<file path="src/rtl/qpsk_pkg.sv">
// Shared definitions for the QPSK link test chain: aligner defaults and FSM encoding.
// Latency: n/a (package only).
// Backpressure: n/a.
// Contents: default window/threshold/counter width and the aligner state type.
package qpsk_pkg;

  localparam int DELAY_LEN_DEF = 512;  // one PRBS9 period of candidate latencies
  localparam int WINDOW_DEF    = 511;  // enabled bits per evaluation window
  localparam int LOSS_THR_DEF  = 64;   // window errors at/above which lock is dropped
  localparam int CNT_W_DEF     = 64;   // bit/error counter width

  typedef enum logic {
    SEARCH = 1'b0,
    LOCKED = 1'b1
  } align_state_t;

endpackage

</file>
<file path="src/rtl/sat_counter.sv">
// Saturating up-counter: counts inc pulses, sticks at all-ones, clear has priority over inc.
// Latency: count updates on the edge after inc/clear.
// Backpressure: none; inc is simply ignored once saturated.
// Ports: CLK100MHZ/reset (sync, active-high), inc, clear, count[W-1:0].
module sat_counter #(
  parameter int W = 8
) (
  input  logic         CLK100MHZ,
  input  logic         reset,
  input  logic         inc,
  input  logic         clear,
  output logic [W-1:0] count
);

  always_ff @(posedge CLK100MHZ) begin
    if (reset || clear) begin
      count <= '0;
    end else if (inc && !(&count)) begin
      count <= count + 1'b1;
    end
  end

endmodule

</file>
<file path="src/rtl/ber_aligner.sv">
// PRBS9 BER aligner: sweeps reference delays for a zero-error (or best) window, then counts bits/errors.
// Latency: lock/loss decisions and o_err are registered, visible the cycle after the deciding enable.
// Backpressure: none; all state advances only on enable strobes, idle cycles freeze everything.
// Ports: CLK100MHZ, reset (sync, active-high), enable, i_prbs, i_rx, i_clear ->
//        o_locked, o_latency, o_bit_count, o_err_count, o_err.
module ber_aligner
  import qpsk_pkg::*;
#(
  parameter int DELAY_LEN = DELAY_LEN_DEF,
  parameter int WINDOW    = WINDOW_DEF,
  parameter int LOSS_THR  = LOSS_THR_DEF,
  parameter int CNT_W     = CNT_W_DEF
) (
  input  logic                         CLK100MHZ,
  input  logic                         reset,
  input  logic                         enable,
  input  logic                         i_prbs,
  input  logic                         i_rx,
  input  logic                         i_clear,
  output logic                         o_locked,
  output logic [$clog2(DELAY_LEN)-1:0] o_latency,
  output logic [CNT_W-1:0]             o_bit_count,
  output logic [CNT_W-1:0]             o_err_count,
  output logic                         o_err
);

  localparam int          LAT_W      = $clog2(DELAY_LEN);
  localparam int          WC_W       = $clog2(WINDOW + 1);
  localparam logic [31:0] LOSS_THR_U = 32'(LOSS_THR);

  align_state_t     state, state_nxt;
  logic [LAT_W-1:0] cand, cand_nxt;
  logic [LAT_W-1:0] best, best_nxt;
  logic [LAT_W-1:0] lat_nxt;
  logic [WC_W-1:0]  min_err, min_nxt;

  logic [DELAY_LEN-2:0] dl;
  logic [DELAY_LEN-1:0] ref_vec;
  logic [LAT_W-1:0]     k_sel;
  logic                 err_bit;
  logic [WC_W-1:0]      win_cnt;
  logic [WC_W-1:0]      win_err;
  logic [WC_W-1:0]      tot;
  logic                 win_end;
  logic                 better;

  // ref_vec[k] is i_prbs delayed k enables; index 0 is the live input bit.
  assign ref_vec = {dl, i_prbs};

  always_ff @(posedge CLK100MHZ) begin
    if (reset) begin
      dl <= '0;
    end else if (enable) begin
      dl <= ref_vec[DELAY_LEN-2:0];
    end
  end

  assign o_locked = (state == LOCKED);
  assign k_sel    = o_locked ? o_latency : cand;
  assign err_bit  = i_rx ^ ref_vec[k_sel];
  assign win_end  = enable && (win_cnt == WC_W'(WINDOW - 1));
  // Window total includes the bit being compared on the closing enable.
  assign tot      = win_err + {{(WC_W-1){1'b0}}, err_bit};
  assign better   = (tot < min_err);

  // The same window counters serve the search sweep and the loss monitor;
  // every state change happens on a window end, which also restarts them.
  sat_counter #(.W(WC_W)) u_win_cnt (
    .CLK100MHZ (CLK100MHZ),
    .reset     (reset),
    .inc       (enable),
    .clear     (win_end),
    .count     (win_cnt)
  );

  sat_counter #(.W(WC_W)) u_win_err (
    .CLK100MHZ (CLK100MHZ),
    .reset     (reset),
    .inc       (enable && err_bit),
    .clear     (win_end),
    .count     (win_err)
  );

  sat_counter #(.W(CNT_W)) u_bit_cnt (
    .CLK100MHZ (CLK100MHZ),
    .reset     (reset),
    .inc       (enable && o_locked),
    .clear     (i_clear),
    .count     (o_bit_count)
  );

  sat_counter #(.W(CNT_W)) u_err_cnt (
    .CLK100MHZ (CLK100MHZ),
    .reset     (reset),
    .inc       (enable && o_locked && err_bit),
    .clear     (i_clear),
    .count     (o_err_count)
  );

  always_ff @(posedge CLK100MHZ) begin
    if (reset) begin
      state     <= SEARCH;
      cand      <= '0;
      best      <= '0;
      min_err   <= '1;
      o_latency <= '0;
      o_err     <= 1'b0;
    end else begin
      state     <= state_nxt;
      cand      <= cand_nxt;
      best      <= best_nxt;
      min_err   <= min_nxt;
      o_latency <= lat_nxt;
      o_err     <= enable && o_locked && err_bit;
    end
  end

  always_comb begin
    state_nxt = state;
    cand_nxt  = cand;
    best_nxt  = best;
    min_nxt   = min_err;
    lat_nxt   = o_latency;
    if (win_end) begin
      if (state == SEARCH) begin
        if (tot == '0) begin
          state_nxt = LOCKED;
          lat_nxt   = cand;
        end else begin
          // Strict compare: on a tie the earlier candidate stays best.
          if (better) begin
            min_nxt  = tot;
            best_nxt = cand;
          end
          if (cand == LAT_W'(DELAY_LEN - 1)) begin
            state_nxt = LOCKED;
            lat_nxt   = better ? cand : best;
          end else begin
            cand_nxt = cand + 1'b1;
          end
        end
      end else begin
        if (32'(tot) >= LOSS_THR_U) begin
          state_nxt = SEARCH;
          cand_nxt  = '0;
          best_nxt  = '0;
          min_nxt   = '1;
        end
      end
    end
  end

endmodule

</file>
<file path="config.mk">
export PLATFORM = asap7
export DESIGN_NAME = ber_aligner
export DESIGN_NICKNAME = d
export VERILOG_FILES = /design/src/rtl/qpsk_pkg.sv /design/src/rtl/sat_counter.sv /design/src/rtl/ber_aligner.sv
export SDC_FILE = /design/constraint.sdc
export NUM_CORES = 2
export LEC_CHECK = 0
export BUFFER_PORTS_ARGS = -buffer_cell BUFx2_ASAP7_75t_R
export CAP_MARGIN = 15
export CORE_MARGIN = 1.2
export CORE_UTILIZATION = 63
export CORNER = WC
export CTS_CLUSTER_SIZE = 10
export DETAILED_ROUTE_END_ITERATION = 8
export HOLD_SLACK_MARGIN = 12.0
export PLACE_DENSITY_LB_ADDON = 0.12
export SLEW_MARGIN = 20
export SYNTH_ARGS = -nofsm -noshare
export SYNTH_HDL_FRONTEND = slang
export SYNTH_SLANG_ARGS = --single-unit
</file>
<file path="constraint.sdc">
# times in ps, capacitances in fF
create_clock -name CLK100MHZ -period 1395 [get_ports CLK100MHZ]
set_clock_uncertainty 5 [all_clocks]
set_input_delay 348.75 -clock CLK100MHZ [delete_from_list [all_inputs] [get_ports CLK100MHZ]]
set_output_delay 348.75 -clock CLK100MHZ [all_outputs]
set_load 10 [all_outputs]
</file>
# After elaboration in Yosys (flattened, before gate mapping)
# Cells that the tools add are included.
[classes]
addsub = 6
mul = 0
div_mod_pow = 0
n_lt_le_gt_ge = 3
n_eq_ne = 5
shift = 0
muxes = 20
n_bitwise = 2
reduce_logical = 25
[op_table]
columns = ["cell", "count"]
rows = [
  ["$add 64x1->64 const B", 2],
  ["$reduce_and 64->1", 2],
  ["$mux 9", 14],
  ["$add 9x1->9 const B", 3],
  ["$eq 9x9->1 const B", 2],
  ["$reduce_and 9->1", 2],
  ["$lt 9x10->1 const B", 1],
  ["$add 9x1->9", 1],
  ["$bmux 1 s9", 1],
  ["$ge 9x7->1 const B", 1],
  ["$logic_not 9->1", 1],
  ["$lt 9x9->1", 1],
  ["$logic_and 1x1->1", 8],
  ["$reduce_and 4->1", 2],
  ["$reduce_and 3->1", 2],
  ["$mux 1", 5],
  ["$logic_not 1->1", 4],
  ["$ne 2x2->1 const B", 2],
  ["$reduce_bool 2->1", 2],
  ["$logic_or 1x1->1", 2],
  ["$ne 2x1->1 const B", 1],
  ["$not 1->1", 1],
  ["$xor 1x1->1", 1],
]
[word_totals]
regBits = 695
latch_bits = 0
ramBits = 0
mem_bits_ro = 0
inputBits = 6
elab_cells = 72
memories = 0

# Longest topological paths before layout
[depth]
word_depth = 9
depth_mapped = 22
ltp_nobuf = 16

# By module
# Synthesis repeated with hierarchy kept, for this count alone.
[hier_totals]
hier_cells = 5083
hier_area_um2 = 617.784
[modules_own_cells]
columns = ["module", "instances", "cells_each", "area_each_um2", "seq_area_each_um2"]
rows = [
  ["ber_aligner", 1, 4049, 491.142, 160.088],
  ["sat_counter (u_bit_cnt ...)", 2, 461, 56.439, 18.662],
  ["sat_counter (u_win_cnt ...)", 2, 56, 6.882, 2.624],
]

# Least setup slack after synthesis
# OpenSTA, ideal clock, no wires.
[synth_timing]
kind = "flip-flop to flip-flop"
start = "register o_latency[2]"
end = "register u_err_cnt.count[18]"
setup_time_ps = 28.2
arrival_time_ps = 1042.2
t_required_ps = 1361.8
slack_ps = 319.6
stages_incl_launch_ff = 19
path_buffers = 3
period_less_slack_ps = 1075.4
path_cell_list = "DFFHQNx1 > INVx1 > OA21x2 > BUFx2 > BUFx3 > BUFx2 > OR3x1 > AND3x1 > OR3x1 > AOI221x1 > OR3x1 > OR3x1 > AND3x4 > OR5x1 > OR2x2 > OR4x1 > OR4x1 > XNOR2x1 > AND2x2"
[synth_via]
elab_chain_len = 6
[synth_rtl]
columns = ["element", "line", "rtl"]
rows = [
  ["from (decl)", "ber_aligner.sv:21", "output logic [$clog2(DELAY_LEN)-1:0] o_latency,"],
  ["from (signal assigned)", "ber_aligner.sv:113", "o_latency <= lat_nxt;"],
  ["$mux 9", "ber_aligner.sv:59", "assign k_sel = o_locked ? o_latency : cand;"],
  ["$bmux 1 s9", "ber_aligner.sv:60", "assign err_bit = i_rx ^ ref_vec[k_sel];"],
  ["$mux 1 (not written as such)", "ber_aligner.sv:60", ""],
  ["$xor 1x1->1", "ber_aligner.sv:60", ""],
  ["$logic_and 1x1->1", "ber_aligner.sv:95", ".inc (enable && o_locked && err_bit),"],
  ["$logic_and 1x1->1", "sat_counter.sv:18", "end else if (inc && !(&count)) begin"],
  ["to (signal assigned)", "sat_counter.sv:19", "count <= count + 1'b1;"],
  ["to (decl)", "sat_counter.sv:12", "output logic [W-1:0] count"],
]
# Every way passes these cells. The select of a mux whose other input is x is not followed.
# A chain may end at the register's enable or synchronous reset.

# Worst setup path in the final report
[layout_timing]
start = "register state (netlist: o_locked)"
end = "register o_latency[1]"
[layout_via]
elab_chain_len = 9
[layout_rtl]
columns = ["element", "line", "rtl"]
rows = [
  ["from (decl)", "ber_aligner.sv:31", "align_state_t state, state_nxt;"],
  ["from (signal assigned)", "ber_aligner.sv:109", "state <= state_nxt;"],
  ["$mux 9", "ber_aligner.sv:59", ""],
  ["$bmux 1 s9", "ber_aligner.sv:60", ""],
  ["$mux 1 (not written as such)", "ber_aligner.sv:60", ""],
  ["$xor 1x1->1", "ber_aligner.sv:60", ""],
  ["$add 9x1->9", "ber_aligner.sv:63", "assign tot = win_err + {{(WC_W-1){1'b0}}, err_bit};"],
  ["$lt 9x9->1", "ber_aligner.sv:64", "assign better = (tot < min_err);"],
  ["$mux 9", "n/a", ""],
  ["$mux 9", "ber_aligner.sv:135", "if (cand == LAT_W'(DELAY_LEN - 1)) begin"],
  ["$mux 9", "ber_aligner.sv:126", "if (tot == '0) begin"],
]
# Several ways; a longest one is shown, not always the timed one. The select of a mux whose other input is x is not followed.

==> impl_results.md <==
- Area contributors post-synth: DFFHQNx1, OA211x2, BUFx2
- Number of port buffers: 144
- Post-CTS sizing: 0
- M3 Routed Length: 6090 µm
- M2 wire length: 4830 µm
- Clk root buf: BUFx8
- Critical path fanouts, max: 33
- Total power draw: 1.13 mW
- DP HPWL: 7770 µm
- Crit path required time: 1523 ps
- FFs w/ async S/R, synth: 0%
- R2R depth: 20
- Min-delay src: best[2]
- Yosys warning count: 1
- GRT Resource Usage Total: 13.4%
- Hold buffer count at CTS: 0
- Largest net degree at the start of global routing: 120
- Reg clk slew, reported paths: 16 ps
- WL/cell: 2.73 µm
- Max Freq: 0.765 GHz
- Fin crit period: 1308 ps
- DRT iter0 DRCs: 1097
- Crit end category: flip-flop
- Antenna Diode Count: 0
- Residual DRC count: 0
- Startpoint Class: flip-flop
- Post-synth top area cell: DFFHQNx1
- Die height: 32.9 µm
- Relative slew slack: 10.8%
- Max H-tree Level: 3
- Setup TNS: 0 ps
- Postcts setup bufs: 0
- Final worst-path setup slack: 87.0 ps
- Longest Clk Path Bufs: 3
- GPL Wtd Cong: 0.573
- Routed Antenna Nets: 0
- Setup WS pre-CTS: 122 ps
- Status: complete, no violations
- Avg Cell Area, Syn: 0.121 µm²
- Final #Nets: 4270
- Final setup viols: 0
- GRT overflow: 0
- Starting Density: 63.7%
- Routed wire length: 12500 µm
- Via count: 40288
- M4 WL post-DR: 1370 µm
- Worst slew pin tran: 286 ps
- Post-synthesis cell type count: 46
- Synthesized area: 586 µm²
- Static leakage: 7590 nW
- Worst hold slack: 71.3 ps
- Die Wd: 32.9 µm
- CTS buffer count: 79
- Vias in the first global route: 35243
- Die area: 1080 µm²
- CORE AREA: 919 µm²
- Worst hold-check path type: reg2reg
- Clock Sinks: 695
- Slew Limit Fails: 0
- Drt via density: 8.81
- Post-placement cell area: 547 µm²
- Worst setup path category: reg2reg
- Syn-to-layout area delta: -1.35%
- I/O pin count: 145
- Proportion of layout cells with a drive suffix above 1: 39.2%
- Worst hold path depth: 1
- Max-cap viol count: 0
- Sequential element share of the synthesized area: 34.6%
- Number of hold violations in the final report: 0
- FF-to-FF End: o_latency[1]
- Synth top area share: 34.6%
- Reg2reg setup slack: 87 ps
- Max VDD drop: 1220 µV
- Site Rows: 112
- Crit path DAT: 1436 ps
- Syn Inst Count: 4846
- R2r startpoint: o_locked
- Crit share post-route: 93.8%
- First-pass GRT wire length: 18900 µm
- Syn_nets: 4852
- 1st-pass router iterations: 4
- PD cells: 1950 nW/µm²
- RSZ-0062 raised after global routing: no
- CTS tree: built
- Worst hold endpoint: best[2]
- Clock Latency Late Sink: 152 ps
- Synth Flop Type: DFFHQNx1
- Synthesized flop and latch total: 695
- Post-route cell area: 578 µm²
## cell usage after synthesis, types with 6 or more instances
cell        n
OA21x2    285
OR2x2      62
OA22x2     88
AO211x2    10
AO22x1     19
OR3x1     154
AO21x1    173
OA221x2    11
OR5x1      21
OAI22x1    31
NOR3x1      7
NAND2x1   692
AO32x1      7
OAI21x1    56
XNOR2x2    36
OA31x2     10
AND3x1    112
INVx1     457
AOI211x1   15
OR4x1      48
AOI221x1    8
BUFx2     880
AOI21x1    19
AND2x2     82
BUFx3      17
NOR2x1     22
OA211x2   716
DFFHQNx1  695
AOI22x1     6
AO221x1    63
## kinds of logic (layout without fill, tap and decap cells)
family | count (synthesis) | count (layout) | synth area share, %
XOR/XNOR | 41 | 41 | 1.13
AND/OR/NAND/NOR | 1216 | 1216 | 18.6
flip-flops | 695 | 695 | 34.6
AO/OA/AOI/OAI | 1529 | 1529 | 30.8
buffers and inverters | 1365 | 813 | 14.8
## critical path, cell delays in order, from the launching register on
cell and delay [ps]:
DFFHQNx3 159, BUFx6f 68, NOR2x2 71, BUFx6f 60, BUFx6f 51, OA21x2 40, AO21x1 28, AO221x1 46
OA211x2 42, OR3x1 34, AOI221x1 55, OR3x1 66, OR3x1 77, AND3x4 71, OR3x1 50, AO222x2 71
NOR2x1 26, BUFx2 55, OR4x1 92, AOI221x1 48, OR2x2 44
## sequential cells by signal, summed over array words and instances, names as in the netlist, 9 cells and up
name and count:
u_win_cnt.count 9, dl 511, min_err 9, o_latency 9, u_bit_cnt.count 64, cand 9
u_err_cnt.count 64, best 9, u_win_err.count 9
## layout make-up
type                    count  area, µm²
clock inverters             6       1.69
multi-input cells        2786        296
well taps                 281       8.19
fillers                  4936        341
flip-flops and latches    695        203
inverters                 460       20.4
clock buffers             105       26.5
repair buffers            242       22.0
## where the power goes
| group | total [mW] | switching [mW] | internal [mW] |
|---|---|---|---|
| combinational | 0.104 | 0.0466 | 0.0522 |
| clock | 0.508 | 0.195 | 0.313 |
| sequential | 0.514 | 0.0197 | 0.493 |
| total | 1.13 | 0.261 | 0.858 |
## placed cells by master, fill, tap and decap left out, types with 6 or more instances in the layout
cell,count
OA211x2,716
NAND2x1,692
DFFHQNx1,691
INVx1,454
OA21x2,285
BUFx2,206
AO21x1,171
OR3x1,154
AND3x1,112
OA22x2,88
AND2x2,82
BUFx16f,79
AO221x1,63
OR2x2,62
OAI21x1,56
OR4x1,48
XNOR2x2,36
OAI22x1,31
NOR2x1,22
OR5x1,21
AOI21x1,19
AO22x1,19
BUFx5,18
BUFx6f,18
AOI211x1,15
BUFx3,15
OA221x2,11
OA31x2,10
AO211x2,10
BUFx8,10
AOI221x1,8
AO32x1,7
NOR3x1,7
AOI22x1,6
## worst max-delay path by stage
stage | start | to | slack [ps] | cells past startpoint
after CTS | o_locked | o_latency[0] | 122 | 18
final | o_locked | o_latency[1] | 87 | 20
after global routing | o_locked | o_latency[3] | 68 | 20
after detailed placement | o_locked | u_err_cnt.count[5] | 122 | 20
after floorplan | o_latency[2] | u_err_cnt.count[18] | 320 | 18
after global placement | o_locked | u_err_cnt.count[5] | 127 | 18
## stage by stage
stage	util (%)	std cells
floorplan	-	4846
finish	62.9	4575
detailed placement	59.5	4456
global placement	59.5	4456
CTS	62.6	4567
global route	62.9	4575
## metal layers
| metal | global-route usage (%) | share of wire [%] | vias to the layer above |
|---|---|---|---|
| M7 | 0 | 0 | - |
| M6 | 0 | 0.024 | 0 |
| M5 | 1.71 | 1.7 | 2 |
| M4 | 3.44 | 11 | 229 |
| M3 | 27.1 | 49 | 2466 |
| M2 | 32.9 | 39 | 22473 |
| M1 | - | - | 15118 |
Note: power is estimated with default switching activity, not from simulation.
